Note: the PDK is modified. The flow below ran on IHP SG13G2 with a modified .lib file, in which the cells' delays, pin capacitances and power were randomly rescaled. The results are therefore not those of the original IHP SG13G2. The other PDK files (.lef, .gds, wire RC) are unchanged.

File: config.mk
export PLATFORM = ihp-sg13g2
export DESIGN_NAME = dc_miss_responder_flat
export DESIGN_NICKNAME = d
export VERILOG_FILES = /design/src/rtl/dc_miss_responder_if.sv /design/src/rtl/dc_miss_responder.sv /design/src/flat_wrapper.sv
export SDC_FILE = /design/constraint.sdc
export NUM_CORES = 1
export LEC_CHECK = 0
export BUFFER_PORTS_ARGS = -buffer_cell sg13g2_buf_2
export CAP_MARGIN = 10
export CORE_MARGIN = 22
export CORE_UTILIZATION = 35
export DETAILED_ROUTE_END_ITERATION = 8
export LIB_FILES = /design/modified/sg13g2_stdcell_typ_1p20V_25C.lib
export PLACE_DENSITY = 0.67
export SLEW_MARGIN = 10
export SYNTH_ARGS = -nofsm -noshare
export SYNTH_HDL_FRONTEND = slang
export SYNTH_SLANG_ARGS = --single-unit
File: constraint.sdc
create_clock -name clk -period 3.8 [get_ports clk]
set_clock_uncertainty 0.15 [all_clocks]
set_input_delay 0.95 -clock clk [delete_from_list [all_inputs] [get_ports clk]]
set_output_delay 0.95 -clock clk [all_outputs]
set_load 0.005 [all_outputs]
File: src/rtl/dc_miss_responder_if.sv
// Cache-side miss/evict/IO request signals and main-memory beat bus for dc_miss_responder.
// master = the responder itself, slave = the cache/memory environment facing it.
interface dc_miss_responder_if #(
    parameter int LINE_W = 128,
    parameter int BEAT_W = 32
);
    logic              dc_miss;
    logic [31:0]       dc_miss_addr;
    logic              dc_evict;
    logic [31:0]       dc_evict_addr;
    logic [LINE_W-1:0] dc_evict_data;
    logic [LINE_W-1:0] dc_data_fill;
    logic              dc_miss_ack;
    logic              io_access;
    logic              io_rw;
    logic [31:0]       io_addr;
    logic [31:0]       io_wr_data;
    logic [31:0]       io_rd_data;
    logic              io_ack;
    logic              mem_req;
    logic              mem_we;
    logic [31:0]       mem_addr;
    logic [BEAT_W-1:0] mem_wdata;
    logic [BEAT_W-1:0] mem_rdata;
    logic              mem_ack;
    logic              busy;

    modport master (
        input  dc_miss, dc_miss_addr, dc_evict, dc_evict_addr, dc_evict_data,
        input  io_access, io_rw, io_addr, io_wr_data,
        input  mem_rdata, mem_ack,
        output dc_data_fill, dc_miss_ack, io_rd_data, io_ack,
        output mem_req, mem_we, mem_addr, mem_wdata, busy
    );

    modport slave (
        output dc_miss, dc_miss_addr, dc_evict, dc_evict_addr, dc_evict_data,
        output io_access, io_rw, io_addr, io_wr_data,
        output mem_rdata, mem_ack,
        input  dc_data_fill, dc_miss_ack, io_rd_data, io_ack,
        input  mem_req, mem_we, mem_addr, mem_wdata, busy
    );
endinterface

File: src/rtl/dc_miss_responder.sv
// MMU-side responder: turns dirty-line writebacks, line fills and uncached IO accesses
// into handshaked BEAT_W-wide memory beats, returning fill/IO data with one-cycle acks.
module dc_miss_responder #(
    parameter int LINE_W = 128,
    parameter int BEAT_W = 32,
    parameter int BEATS  = 4
) (
    input  logic clk,
    input  logic rst,
    dc_miss_responder_if.master bus
);
    localparam int CNT_W = (BEATS > 1) ? $clog2(BEATS) : 1;

    typedef enum logic [2:0] {IDLE, EVICT, FILL, MACK, IO, IACK, GUARD} state_t;

    state_t            state, state_nxt;
    logic [CNT_W-1:0]  cnt;
    logic [31:0]       miss_addr_q, evict_addr_q, io_addr_q, io_wr_data_q;
    logic              io_rw_q;
    logic [LINE_W-1:0] evict_data_q, fill_buf, fill_merged, data_fill_q;
    logic [31:0]       io_rd_data_q;
    logic              last_beat;
    logic [31:0]       beat_off;
    logic              mem_req, mem_we;
    logic [31:0]       mem_addr;
    logic [BEAT_W-1:0] mem_wdata;

    assign last_beat = (cnt == CNT_W'(BEATS - 1));
    assign beat_off  = 32'(cnt) << 2;

    always_comb begin
        state_nxt   = state;
        mem_req     = 1'b0;
        mem_we      = 1'b0;
        mem_addr    = '0;
        mem_wdata   = '0;
        // fill buffer with the beat currently on mem_rdata merged in, so the
        // completed line can be published on the same edge as the last ack
        fill_merged = fill_buf;
        fill_merged[BEAT_W*int'(cnt) +: BEAT_W] = bus.mem_rdata;
        case (state)
            IDLE: begin
                if (bus.dc_miss)
                    state_nxt = bus.dc_evict ? EVICT : FILL;
                else if (bus.io_access)
                    state_nxt = IO;
            end
            EVICT: begin
                mem_req   = 1'b1;
                mem_we    = 1'b1;
                mem_addr  = evict_addr_q + beat_off;
                mem_wdata = evict_data_q[BEAT_W*int'(cnt) +: BEAT_W];
                if (bus.mem_ack && last_beat)
                    state_nxt = FILL;
            end
            FILL: begin
                mem_req  = 1'b1;
                mem_addr = miss_addr_q + beat_off;
                if (bus.mem_ack && last_beat)
                    state_nxt = MACK;
            end
            MACK:  state_nxt = GUARD;
            IO: begin
                mem_req   = 1'b1;
                mem_we    = io_rw_q;
                mem_addr  = io_addr_q;
                mem_wdata = io_rw_q ? BEAT_W'(io_wr_data_q) : '0;
                if (bus.mem_ack)
                    state_nxt = IACK;
            end
            IACK:  state_nxt = GUARD;
            GUARD: state_nxt = IDLE;
            default: state_nxt = IDLE;
        endcase
    end

    always_ff @(posedge clk) begin
        if (rst) begin
            state        <= IDLE;
            cnt          <= '0;
            miss_addr_q  <= '0;
            evict_addr_q <= '0;
            evict_data_q <= '0;
            io_rw_q      <= 1'b0;
            io_addr_q    <= '0;
            io_wr_data_q <= '0;
            fill_buf     <= '0;
            data_fill_q  <= '0;
            io_rd_data_q <= '0;
        end else begin
            state <= state_nxt;
            case (state)
                IDLE: begin
                    cnt <= '0;
                    if (bus.dc_miss) begin
                        miss_addr_q  <= bus.dc_miss_addr;
                        evict_addr_q <= bus.dc_evict_addr;
                        evict_data_q <= bus.dc_evict_data;
                    end else if (bus.io_access) begin
                        io_rw_q      <= bus.io_rw;
                        io_addr_q    <= bus.io_addr;
                        io_wr_data_q <= bus.io_wr_data;
                    end
                end
                EVICT: begin
                    if (bus.mem_ack)
                        cnt <= last_beat ? '0 : cnt + 1'b1;
                end
                FILL: begin
                    if (bus.mem_ack) begin
                        fill_buf <= fill_merged;
                        cnt      <= last_beat ? '0 : cnt + 1'b1;
                        if (last_beat)
                            data_fill_q <= fill_merged;
                    end
                end
                IO: begin
                    if (bus.mem_ack && !io_rw_q)
                        io_rd_data_q <= 32'(bus.mem_rdata);
                end
                default: ;
            endcase
        end
    end

    assign bus.mem_req      = mem_req;
    assign bus.mem_we       = mem_we;
    assign bus.mem_addr     = mem_addr;
    assign bus.mem_wdata    = mem_wdata;
    assign bus.dc_miss_ack  = (state == MACK);
    assign bus.dc_data_fill = data_fill_q;
    assign bus.io_ack       = (state == IACK);
    assign bus.io_rd_data   = io_rd_data_q;
    assign bus.busy         = (state != IDLE);
endmodule

File: src/flat_wrapper.sv
// flat-port wrapper written by rule: the top's interface ports become plain ports
module dc_miss_responder_flat 
#(
    parameter int LINE_W = 128,
    parameter int BEAT_W = 32,
    parameter int BEATS  = 4
)
  (clk, rst, bus_dc_miss, bus_dc_miss_addr, bus_dc_evict, bus_dc_evict_addr, bus_dc_evict_data, bus_io_access, bus_io_rw, bus_io_addr, bus_io_wr_data, bus_mem_rdata, bus_mem_ack, bus_dc_data_fill, bus_dc_miss_ack, bus_io_rd_data, bus_io_ack, bus_mem_req, bus_mem_we, bus_mem_addr, bus_mem_wdata, bus_busy);
  dc_miss_responder_if #(.LINE_W(LINE_W), .BEAT_W(BEAT_W)) bus_i ();
  input  logic clk;
  input  logic rst;
  input wire logic [$bits(bus_i.dc_miss)-1:0] bus_dc_miss;
  input wire logic [$bits(bus_i.dc_miss_addr)-1:0] bus_dc_miss_addr;
  input wire logic [$bits(bus_i.dc_evict)-1:0] bus_dc_evict;
  input wire logic [$bits(bus_i.dc_evict_addr)-1:0] bus_dc_evict_addr;
  input wire logic [$bits(bus_i.dc_evict_data)-1:0] bus_dc_evict_data;
  input wire logic [$bits(bus_i.io_access)-1:0] bus_io_access;
  input wire logic [$bits(bus_i.io_rw)-1:0] bus_io_rw;
  input wire logic [$bits(bus_i.io_addr)-1:0] bus_io_addr;
  input wire logic [$bits(bus_i.io_wr_data)-1:0] bus_io_wr_data;
  input wire logic [$bits(bus_i.mem_rdata)-1:0] bus_mem_rdata;
  input wire logic [$bits(bus_i.mem_ack)-1:0] bus_mem_ack;
  output wire logic [$bits(bus_i.dc_data_fill)-1:0] bus_dc_data_fill;
  output wire logic [$bits(bus_i.dc_miss_ack)-1:0] bus_dc_miss_ack;
  output wire logic [$bits(bus_i.io_rd_data)-1:0] bus_io_rd_data;
  output wire logic [$bits(bus_i.io_ack)-1:0] bus_io_ack;
  output wire logic [$bits(bus_i.mem_req)-1:0] bus_mem_req;
  output wire logic [$bits(bus_i.mem_we)-1:0] bus_mem_we;
  output wire logic [$bits(bus_i.mem_addr)-1:0] bus_mem_addr;
  output wire logic [$bits(bus_i.mem_wdata)-1:0] bus_mem_wdata;
  output wire logic [$bits(bus_i.busy)-1:0] bus_busy;
  assign bus_i.dc_miss = bus_dc_miss;
  assign bus_i.dc_miss_addr = bus_dc_miss_addr;
  assign bus_i.dc_evict = bus_dc_evict;
  assign bus_i.dc_evict_addr = bus_dc_evict_addr;
  assign bus_i.dc_evict_data = bus_dc_evict_data;
  assign bus_i.io_access = bus_io_access;
  assign bus_i.io_rw = bus_io_rw;
  assign bus_i.io_addr = bus_io_addr;
  assign bus_i.io_wr_data = bus_io_wr_data;
  assign bus_i.mem_rdata = bus_mem_rdata;
  assign bus_i.mem_ack = bus_mem_ack;
  assign bus_dc_data_fill = bus_i.dc_data_fill;
  assign bus_dc_miss_ack = bus_i.dc_miss_ack;
  assign bus_io_rd_data = bus_i.io_rd_data;
  assign bus_io_ack = bus_i.io_ack;
  assign bus_mem_req = bus_i.mem_req;
  assign bus_mem_we = bus_i.mem_we;
  assign bus_mem_addr = bus_i.mem_addr;
  assign bus_mem_wdata = bus_i.mem_wdata;
  assign bus_busy = bus_i.busy;
  dc_miss_responder #(.LINE_W(LINE_W), .BEAT_W(BEAT_W), .BEATS(BEATS)) u_core (.clk(clk), .rst(rst), .bus(bus_i));
endmodule
File: ihp-sg13g2_excerpts/config.mk
# From ihp-sg13g2/config.mk (excerpt)
# A value set with ?= is a default, which the design's own settings replace.
export DONT_USE_CELLS += \
sg13g2_lgcp_1 \
sg13g2_sighold \
sg13g2_slgcp_1 \
sg13g2_dfrbp_2
export IO_PLACER_V ?= Metal2
export IO_PLACER_H ?= Metal3
export CORE_MARGIN ?= 17.5
export PLACE_DENSITY ?= 0.65
export MIN_ROUTING_LAYER    ?= Metal2
export MAX_ROUTING_LAYER    ?= Metal5
File: ihp-sg13g2_excerpts/tech.lef
# From ihp-sg13g2/lef/sg13g2_tech.lef (excerpt)
LAYER Metal1
  TYPE ROUTING ;
  DIRECTION HORIZONTAL ;
  PITCH 0.42 ;
  WIDTH 0.16 ;
END Metal1
LAYER Metal2
  TYPE ROUTING ;
  DIRECTION VERTICAL ;
  PITCH 0.48 ;
  WIDTH 0.20 ;
END Metal2
LAYER Metal3
  TYPE ROUTING ;
  DIRECTION HORIZONTAL ;
  PITCH 0.42 ;
  WIDTH 0.20 ;
END Metal3
LAYER Metal4
  TYPE ROUTING ;
  DIRECTION VERTICAL ;
  PITCH 0.48 ;
  WIDTH 0.20 ;
END Metal4
LAYER Metal5
  TYPE ROUTING ;
  DIRECTION HORIZONTAL ;
  PITCH 0.42 ;
  WIDTH 0.20 ;
END Metal5
# From ihp-sg13g2/lef/sg13g2_stdcell.lef (excerpt)
SITE CoreSite
  CLASS CORE ;
  SIZE 0.48 BY 3.78 ;
END CoreSite
File: ihp-sg13g2_excerpts/setRC.tcl
# From ihp-sg13g2/setRC.tcl (excerpt)
# Resistance in kohm and capacitance in pF, per um of wire. Final timing uses extracted values instead.
set_layer_rc -layer Metal2 -resistance 2.53519E-03 -capacitance 1.69121E-04
set_layer_rc -layer Metal3 -resistance 1.54329E-03 -capacitance 1.82832E-04
set_layer_rc -layer Metal4 -resistance 6.31424E-04 -capacitance 1.66454E-04
set_layer_rc -layer Metal5 -resistance 6.84051E-04 -capacitance 8.57431E-05
set_wire_rc -signal -resistance 2.07259E-03 -capacitance 1.73072E-04
set_wire_rc -clock -resistance 2.48603E-03 -capacitance 1.44812E-04
File: ihp-sg13g2_excerpts/modified/cells.lib
/* modified .lib (not the original values) */
/* Excerpt of the modified library that the flow read. Cells: for some kinds of gate, the type with
   the most instances after synthesis. It also covers part of the worst setup path after layout.
   Delay tables are given for some arcs of that path, cut to the rows and columns near its slews and
   loads. Of an arc's conditions, only those that set its delay on the path are kept. The other
   tables are samples, cut to their first index points. Other cells, attributes and tables are
   omitted. */
/* /design/modified/sg13g2_stdcell_typ_1p20V_25C.lib (modified) */
library (sg13g2_stdcell_typ_1p20V_25C) {
  delay_model : table_lookup;
  capacitive_load_unit (1,pf);
  leakage_power_unit : "1pW";
  time_unit : "1ns";
  voltage_unit : "1V";
  nom_voltage : 1.2;
  power_lut_template (POWER_7x7ds1) {
    variable_1 : input_transition_time;
    variable_2 : total_output_net_capacitance;
  }
  lu_table_template (TIMING_DELAY_7x7ds1) {
    variable_1 : input_net_transition;
    variable_2 : total_output_net_capacitance;
  }
  power_lut_template (passive_POWER_7x1ds1) {
    variable_1 : input_transition_time;
  }
  cell (sg13g2_a21oi_1) {
    area : 9.072;
    cell_leakage_power : 54.949;
    pin (Y) {
      direction : "output";
      function : "!((A1*A2)+B1)";
      internal_power () {
        related_pin : "B1";
        rise_power (POWER_7x7ds1) {
          index_1 ("0.0186, 0.0966");
          index_2 ("0.001, 0.0234, 0.039");
          values ( \
            "0.00163154, 0.00195706, 0.00192703", \
            "0.00158829, 0.00177601, 0.00181095" \
          );
        }
      }
    }
    pin (A1) {
      direction : "input";
      capacitance : 0.00283308;
    }
    pin (A2) {
      direction : "input";
      capacitance : 0.00286652;
    }
    pin (B1) {
      direction : "input";
      capacitance : 0.00270559;
    }
  }
  cell (sg13g2_a22oi_1) {
    area : 10.8486;
    pin (Y) {
      direction : "output";
      function : "!((A1*A2)+(B1*B2))";
      timing () {
        related_pin : "B1";
        timing_sense : negative_unate;
        timing_type : combinational;
        when : "(A1 * !A2)";
        cell_rise (TIMING_DELAY_7x7ds1) {
          index_1 ("0.0186, 0.0966");
          index_2 ("0.001, 0.0234");
          values ( \
            "0.0564421, 0.187392", \
            "0.0867177, 0.222975" \
          );
        }
      }
    }
    pin (A1) {
      direction : "input";
      capacitance : 0.00291739;
    }
    pin (A2) {
      direction : "input";
      capacitance : 0.00290995;
    }
    pin (B1) {
      direction : "input";
      capacitance : 0.0028556;
    }
    pin (B2) {
      direction : "input";
      capacitance : 0.00283447;
    }
  }
  cell (sg13g2_and2_1) {
    area : 9.072;
    cell_leakage_power : 114.216;
    pin (X) {
      direction : "output";
      function : "(A*B)";
      timing () {
        related_pin : "A";
        timing_sense : positive_unate;
        timing_type : combinational;
        cell_rise (TIMING_DELAY_7x7ds1) {
          index_1 ("0.0186, 0.0966, 0.174");
          index_2 ("0.001, 0.0234");
          values ( \
            "0.0417674, 0.0851017", \
            "0.0620469, 0.105994", \
            "0.0753549, 0.119823" \
          );
        }
      }
    }
    pin (A) {
      direction : "input";
      capacitance : 0.00251713;
    }
    pin (B) {
      direction : "input";
      capacitance : 0.00251076;
    }
  }
  cell (sg13g2_buf_1) {
    area : 7.2576;
    cell_leakage_power : 101.492;
    pin (X) {
      direction : "output";
      function : "A";
      timing () {
        related_pin : "A";
        timing_sense : positive_unate;
        timing_type : combinational;
        cell_rise (TIMING_DELAY_7x7ds1) {
          index_1 ("0.0186, 0.0966, 0.174");
          index_2 ("0.0234, 0.039");
          values ( \
            "0.0807205, 0.111224", \
            "0.10446, 0.135012", \
            "0.119545, 0.15004" \
          );
        }
      }
    }
    pin (A) {
      direction : "input";
      capacitance : 0.00219549;
    }
  }
  cell (sg13g2_dfrbpq_1) {
    area : 48.9888;
    cell_leakage_power : 342.046;
    pin (Q) {
      direction : "output";
      function : "IQ";
      timing () {
        related_pin : "CLK";
        timing_sense : non_unate;
        timing_type : rising_edge;
        cell_fall (TIMING_DELAY_7x7ds1) {
          index_1 ("0.0186, 0.0966");
          index_2 ("0.0234, 0.039");
          values ( \
            "0.234212, 0.272979", \
            "0.276475, 0.315395" \
          );
        }
      }
    }
    pin (CLK) {
      direction : "input";
      capacitance : 0.00229883;
      internal_power () {
        rise_power (passive_POWER_7x1ds1) {
          index_1 ("0.0186, 0.0966, 0.174");
          values ( \
            "0.00563387, 0.00543685, 0.00545032" \
          );
        }
      }
    }
    pin (D) {
      direction : "input";
      capacitance : 0.00117828;
    }
    pin (RESET_B) {
      direction : "input";
      capacitance : 0.00422193;
    }
    ff (IQ,IQN) {
      clear : "RESET_B'";
      clocked_on : "CLK";
      next_state : "D";
    }
  }
  cell (sg13g2_inv_1) {
    area : 5.4432;
    cell_leakage_power : 34.6518;
    pin (Y) {
      direction : "output";
      function : "!(A)";
      timing () {
        related_pin : "A";
        timing_sense : negative_unate;
        timing_type : combinational;
        cell_rise (TIMING_DELAY_7x7ds1) {
          index_1 ("0.0186, 0.0966");
          index_2 ("0.001, 0.0234");
          values ( \
            "0.020976, 0.0865948", \
            "0.0406301, 0.129927" \
          );
        }
      }
    }
    pin (A) {
      direction : "input";
      capacitance : 0.00283878;
    }
  }
  cell (sg13g2_mux2_1) {
    area : 18.144;
    pin (X) {
      direction : "output";
      function : "(!S*A0)+(S*A1)";
      timing () {
        related_pin : "S";
        timing_sense : negative_unate;
        timing_type : combinational;
        when : "(A0 * !A1)";
        cell_rise (TIMING_DELAY_7x7ds1) {
          index_1 ("0.0186, 0.0966, 0.174, 0.3294");
          index_2 ("0.001, 0.0234");
          values ( \
            "0.0889827, 0.142299", \
            "0.114625, 0.168021", \
            "0.130571, 0.183948", \
            "0.153205, 0.206631" \
          );
        }
      }
    }
    pin (A0) {
      direction : "input";
      capacitance : 0.00272494;
    }
    pin (A1) {
      direction : "input";
      capacitance : 0.00282692;
    }
    pin (S) {
      direction : "input";
      capacitance : 0.0049493;
    }
  }
  cell (sg13g2_mux4_1) {
    area : 38.1024;
    cell_leakage_power : 218.538;
    pin (X) {
      direction : "output";
      function : "(A0*(!S0*!S1))+(A1*(S0*!S1))+(A2*(!S0*S1))+(A3*(S0*S1))";
    }
    pin (A0) {
      direction : "input";
      capacitance : 0.00272675;
    }
    pin (A1) {
      direction : "input";
      capacitance : 0.00270455;
    }
    pin (A2) {
      direction : "input";
      capacitance : 0.00272543;
    }
    pin (A3) {
      direction : "input";
      capacitance : 0.00278595;
    }
    pin (S0) {
      direction : "input";
      capacitance : 0.0080838;
    }
    pin (S1) {
      direction : "input";
      capacitance : 0.00491769;
    }
  }
  cell (sg13g2_nand2_1) {
    area : 7.2576;
    cell_leakage_power : 43.8726;
    pin (Y) {
      direction : "output";
      function : "!(A*B)";
      timing () {
        related_pin : "B";
        timing_sense : negative_unate;
        timing_type : combinational;
        cell_fall (TIMING_DELAY_7x7ds1) {
          index_1 ("0.0186, 0.0966, 0.174, 0.3294");
          index_2 ("0.0234, 0.039");
          values ( \
            "0.082032, 0.12279", \
            "0.105638, 0.146898", \
            "0.12567, 0.168961", \
            "0.158455, 0.207164" \
          );
        }
      }
      internal_power () {
        related_pin : "B";
        rise_power (POWER_7x7ds1) {
          index_1 ("0.0186, 0.0966");
          index_2 ("0.001, 0.0234, 0.039");
          values ( \
            "0.00128516, 0.00138236, 0.0013661", \
            "0.00118465, 0.00129268, 0.0012961" \
          );
        }
      }
    }
    pin (A) {
      direction : "input";
      capacitance : 0.00204901;
    }
    pin (B) {
      direction : "input";
      capacitance : 0.00211447;
    }
  }
  cell (sg13g2_nor2_1) {
    area : 7.2576;
    cell_leakage_power : 65.5096;
    pin (Y) {
      direction : "output";
      function : "!(A+B)";
    }
    pin (A) {
      direction : "input";
      capacitance : 0.00246295;
    }
    pin (B) {
      direction : "input";
      capacitance : 0.00236444;
    }
  }
  cell (sg13g2_nor2_2) {
    area : 10.8864;
    pin (Y) {
      direction : "output";
      function : "!(A+B)";
      timing () {
        related_pin : "A";
        timing_sense : negative_unate;
        timing_type : combinational;
        cell_rise (TIMING_DELAY_7x7ds1) {
          index_1 ("0.0186, 0.0966, 0.174");
          index_2 ("0.0234, 0.039, 0.0648");
          values ( \
            "0.0658459, 0.0939672, 0.140269", \
            "0.0848768, 0.113492, 0.160056", \
            "0.0996526, 0.129937, 0.177428" \
          );
        }
      }
    }
    pin (A) {
      direction : "input";
      capacitance : 0.00470069;
    }
    pin (B) {
      direction : "input";
      capacitance : 0.0045395;
    }
  }
  cell (sg13g2_o21ai_1) {
    area : 9.072;
    cell_leakage_power : 116.509;
    pin (Y) {
      direction : "output";
      function : "!((A1+A2)*B1)";
      timing () {
        related_pin : "B1";
        timing_sense : negative_unate;
        timing_type : combinational;
        when : "(!A1 * A2)";
        cell_fall (TIMING_DELAY_7x7ds1) {
          index_1 ("0.0186, 0.0966");
          index_2 ("0.039, 0.0648");
          values ( \
            "0.130883, 0.204141", \
            "0.158794, 0.232149" \
          );
        }
      }
    }
    pin (A1) {
      direction : "input";
      capacitance : 0.00289953;
    }
    pin (A2) {
      direction : "input";
      capacitance : 0.00287292;
    }
    pin (B1) {
      direction : "input";
      capacitance : 0.00276028;
    }
  }
  cell (sg13g2_or2_1) {
    area : 9.072;
    cell_leakage_power : 82.7244;
    pin (X) {
      direction : "output";
      function : "(A+B)";
      timing () {
        related_pin : "A";
        timing_sense : positive_unate;
        timing_type : combinational;
        cell_rise (TIMING_DELAY_7x7ds1) {
          index_1 ("0.0186, 0.0966, 0.174");
          index_2 ("0.001, 0.0234");
          values ( \
            "0.059185, 0.128458", \
            "0.0982069, 0.168029", \
            "0.123372, 0.194107" \
          );
        }
      }
    }
    pin (A) {
      direction : "input";
      capacitance : 0.00195031;
    }
    pin (B) {
      direction : "input";
      capacitance : 0.00181472;
    }
  }
  cell (sg13g2_tiehi) {
    area : 7.2576;
    cell_leakage_power : 31.3557;
    pin (L_HI) {
      direction : "output";
      function : "1";
    }
  }
  cell (sg13g2_xnor2_1) {
    area : 14.5152;
    cell_leakage_power : 118.808;
    pin (Y) {
      direction : "output";
      function : "!(A^B)";
      timing () {
        related_pin : "B";
        timing_sense : positive_unate;
        timing_type : combinational;
        when : "A";
        cell_fall (TIMING_DELAY_7x7ds1) {
          index_1 ("0.0186, 0.0966");
          index_2 ("0.001, 0.0234");
          values ( \
            "0.0640265, 0.145239", \
            "0.0925226, 0.175883" \
          );
        }
      }
    }
    pin (A) {
      direction : "input";
      capacitance : 0.00590288;
    }
    pin (B) {
      direction : "input";
      capacitance : 0.00534273;
    }
  }
}
Results with the modified .lib:
### The excerpt's cells in the synthesized netlist

Instances and area:

| cell | count | area (um^2) |
|---|---|---|
| nand2_1 | 1068 | 7751.1 |
| a21oi_1 | 529 | 4799.1 |
| dfrbpq_1 | 518 | 25376.2 |
| buf_1 | 226 | 1640.2 |
| inv_1 | 45 | 244.9 |
| a22oi_1 | 44 | 477.3 |
| o21ai_1 | 40 | 362.9 |
| mux4_1 | 32 | 1219.3 |
| nor2_1 | 22 | 159.7 |
| mux2_1 | 18 | 326.6 |
| xnor2_1 | 17 | 246.8 |
| and2_1 | 14 | 127.0 |
| or2_1 | 6 | 54.4 |
| nor2_2 | 1 | 10.9 |
| tiehi | 1 | 7.3 |
| types not in the excerpt (23) | 182 | 2073.9 |
| all cells | 2763 | 44877.5 |

### Cell delays on the worst setup path of the routed design

With extracted wires. A load is pins plus wire; the timer also models wire resistance, so a delay can differ from the table's value at that load.

| start of the path | value |
|---|---|
| kind | flip-flop to output port |
| clock arrival at the launching flip-flop | 0.2141 ns |

Arcs:

| cell | pins | transitions | input wire delay (ns) | input transition (ns) | load (pF) | arc delay (ns) |
|---|---|---|---|---|---|---|
| dfrbpq_1 | CLK to Q | rise to fall | 0.0000 | 0.0172 | 0.0337 | 0.2587 |
| nor2_2 | A to Y | fall to rise | 0.0004 | 0.1215 | 0.0330 | 0.1072 |
| buf_1 | A to X | rise to rise | 0.0001 | 0.0955 | 0.0350 | 0.1265 |
| nand2_1 | B to Y | rise to fall | 0.0002 | 0.1039 | 0.0315 | 0.1287 |
| buf_1 | A to X | fall to fall | 0.0003 | 0.1202 | 0.0349 | 0.1214 |
| buf_1 | A to X | fall to fall | 0.0009 | 0.0799 | 0.0542 | 0.1417 |
| mux2_1 | S to X | fall to rise | 0.0003 | 0.1205 | 0.0028 | 0.1238 |
| nand4_1 | D to Y | rise to fall | 0.0000 | 0.0264 | 0.0069 | 0.0846 |
| xnor2_1 | B to Y | fall to fall | 0.0001 | 0.0726 | 0.0032 | 0.0918 |
| a22oi_1 | B1 to Y | fall to rise | 0.0000 | 0.0392 | 0.0055 | 0.0909 |
| o21ai_1 | B1 to Y | rise to fall | 0.0001 | 0.0854 | 0.0421 | 0.1622 |
| buf_2 | A to X | fall to fall | 0.0025 | 0.1790 | 0.0092 | 0.0937 |

| at the end point | value |
|---|---|
| data arrival time | 1.7503 ns |
| data required time | 2.7000 ns |
| setup slack | 0.9497 ns |

Results with the modified .lib:
==> results by group <==
Clocking
  • TritonCTS Buffers: 82
  • CTS max path bufs: 3
  • Post_cts resized: 0
  • Deepest level of the CTS H-tree: 4
  • Clock Latency Late Sink: 0.23 ns
  • Clock-pin transition on the worst setup and hold timing paths: 0.02 ns
  • # hold bufs at CTS: 0
  • CTS tree: built
  • CTS Root Cell: buf_16
  • Clock Sinks: 518
  • Post-CTS setup buffer count: 0

Pwr
  • Reg power frac: 45.8%
  • Power Density: 168 mW/mm^2
  • Psw: 2.97 mW
  • Switching part of the total: 30.7%
  • Internal: 6.69 mW
  • Comb power frac: 15.8%
  • P_leak: 2630 nW
  • Clock share of power: 38.4%
  • Max rail drop VDD: 11900 uV

Floorplanning
  • Number of cell rows: 94
  • Die ar.: 0.162 mm^2
  • Die Wd: 402 um
  • Core area: 0.127 mm^2
  • Starting Density: 35.3%
  • Ports: 524
  • Well tap count: 0
  • Die height: 402 um

Status
  • Violated checks: max-fanout violations
  • Status: complete, but fails checks

Worst setup path
  • Worst r2r src: u_core.state[2]
  • CP Class: reg2out
  • CP Data Required Time: 2.70 ns
  • WP data arrival: 1.75 ns
  • CP endpoint kind: output port
  • CP max FO: 8
  • Startpoint Class: register
  • CP startpoint: u_core.state[2]

STA
  • Setup_tns: 0 ns
  • Final period utilization: 75.0%
  • Final min period: 2.85 ns
  • Max-fanout violation count: 1
  • Slew HR: 81.9%
  • Final setup vio count: 0
  • Slew @ Worst Pin: 0.453 ns
  • Slew Limit Fails: 0
  • Fin. Hold Viols: 0
  • RSZ-0062 raised after global routing: false
  • Fmax: 351 MHz

Global routing
  • Global-route wire length before repair: 179000 um
  • Vias in the first global route: 22.6k
  • Largest net degree at the start of global routing: 17
  • Grt total ovfl: 0
  • GRT busiest layer: Metal2
  • Initial antenna violation count: 2
  • Metal3 Usage GRT: 17.0%
  • Total track usage: 9.90%
  • Metal2 usage: 23.0%
  • Metal4 Resource Use GR: 0.165%

Synthesis
  • Mean post-synth cell area: 16.2 um^2
  • Cell Area, Synth: 0.0449 mm^2
  • Top-area cell type share of the netlist area: 56.5%
  • Yosys reg bits: 518
  • Yosys cell types: 38
  • Area leader, netlist: dfrbpq_1
  • Top-count cell post-synth: nand2_1
  • YS warnings: 1
  • Top_reg_cell synth: dfrbpq_1
  • Commonest cells post-synth: 1068 x nand2_1, 529 x a21oi_1, 518 x dfrbpq_1, 226 x buf_1, 53 x buf_2
  • Top cells by area, synth: dfrbpq_1 57%, nand2_1 17%, a21oi_1 11%
  • Post-synthesis sequential area ratio: 56.5%
  • Post-Syn Instances: 2763

Detailed routing
  • DRC Markers: 0
  • 1st-pass router iterations: 5
  • DRT antenna net count: 0
  • Post-DR wirelength/cell: 32.1 um
  • 1st-iter DRT viols: 1078
  • Via count: 21.8k
  • Total Wirelength: 125000 um
  • Vias per inst: 5.59

Finish
  • Share of cells above drive strength 1: 16.2%
  • Fill count: 7665
  • Area Growth Syn to Fin: 28.2%
  • Design Area, Final: 0.0575 mm^2
  • N_diodes: 0
  • Nets: 4179
  • Final Instance Count excl. Fillers: 3898

Placement
  • PortBufs: 523
  • Post-placement cell count: 3800
  • DP Wirelength: 103000 um
  • Post-DP Area: 0.0531 mm^2
  • Global placement routability congestion: 0.622

Worst hold path
  • Hold path start: u_core.fill_buf[49]
  • Worst hold path class: reg2reg

Flow run
  • Maxcap violations: 0
[per-layer routing]
layer | vias to the layer above | share of wire (%) | routed length (um)
Metal5 | - | 0.046 | 57
Metal1 | 11300 | - | -
Metal2 | 10100 | 49 | 60800
Metal4 | 6 | 2.9 | 3600
Metal3 | 437 | 49 | 60800
[final timing paths]
check,end,slack (ns),cells after the start
worst min-delay path,u_core.bus.dc_data_fill[49],0.14,2
worst min register to register,u_core.bus.dc_data_fill[49],0.14,2
worst max register to register,u_core.bus.dc_data_fill[52],1.72,11
worst max-delay path,bus_mem_addr[10],0.95,11
[layout make-up]
| class | count | area, um^2 | area share, % |
|---|---|---|---|
| sequential | 518 | 25400 | 44.1 |
| multi-input combinational | 1911 | 16900 | 29.4 |
| timing repair buffer | 807 | 6810 | 11.8 |
| clock buffer | 97 | 4400 | 7.65 |
| tie | 518 | 3760 | 6.54 |
| inverter | 46 | 252 | 0.438 |
| clock inverter | 1 | 7.26 | 0.0126 |
[cells in the final DEF (no fill, tap or decap), types with 2 or more instances in the layout]
master    instances
a21o_1            5
buf_16           97
mux2_1           18
nor3_1           19
nor4_1            6
a221oi_1          8
and2_1           14
tiehi           518
buf_1           281
xor2_1           13
inv_2             2
nand3b_1          3
and4_1           11
o21ai_1          40
mux4_1           32
nand2b_1          6
dfrbpq_1        518
nand3_1          26
xnor2_1          17
nand4_1           8
buf_2           526
nor2_1           22
a21oi_1         529
or2_1             6
nand2_1        1068
a21oi_2           3
nor2b_1           3
and3_1            3
or3_1             2
a22oi_1          44
inv_1            45
[worst max-delay path, cell delays in order, from the launching register on]
cell and delay, ns:
dfrbpq_1 0.26, nor2_2 0.11, buf_1 0.13, nand2_1 0.13, buf_1 0.12, buf_1 0.14
mux2_1 0.12, nand4_1 0.08, xnor2_1 0.09, a22oi_1 0.09, o21ai_1 0.16, buf_2 0.09
[registers in the layout, summed over array words and instances (netlist names)]
signal	count
u_core.bus.dc_data_fill	128
u_core.bus.io_rd_data	32
u_core.cnt	2
u_core.evict_addr_q	32
u_core.evict_data_q	128
u_core.fill_buf	96
u_core.io_addr_q	32
u_core.io_rw_q	1
u_core.io_wr_data_q	32
u_core.miss_addr_q	32
u_core.state	3
[metrics by stage]
stage / total power [mW] / hold slack, ns / setup slack [ns] / utilization [%]
CTS: 9.69 / 0.0953 / 0.936 / 45.3
global route: 10.2 / 0.110 / 0.788 / 45.3
finish: 9.66 / 0.138 / 0.950 / 45.3
detailed placement: 5.95 / 0.133 / 1.19 / 41.8
global placement: 5.92 / 0.129 / 1.24 / 41.8
floorplan: 5.28 / 0.124 / 1.58 / -
[logic make-up after synthesis]
kind of cell           share of synthesized area [%]
AND/OR/NAND/NOR                                 20.2
flip-flops                                      56.5
XOR/XNOR                                       0.970
buffers and inverters                           5.75
multiplexers                                    3.44
AO/OA/AOI/OAI                                   13.1
other                                         0.0162
[power groups by stage]
stage,Clock [mW],Combinational (mW),Sequential [mW]
global placement,0,1.49,4.43
finish,3.71,1.52,4.42
global route,3.96,1.73,4.47
detailed placement,0,1.51,4.45
floorplan,0,0.950,4.33
CTS,3.75,1.52,4.43
Power figures use the tool's default switching activity.
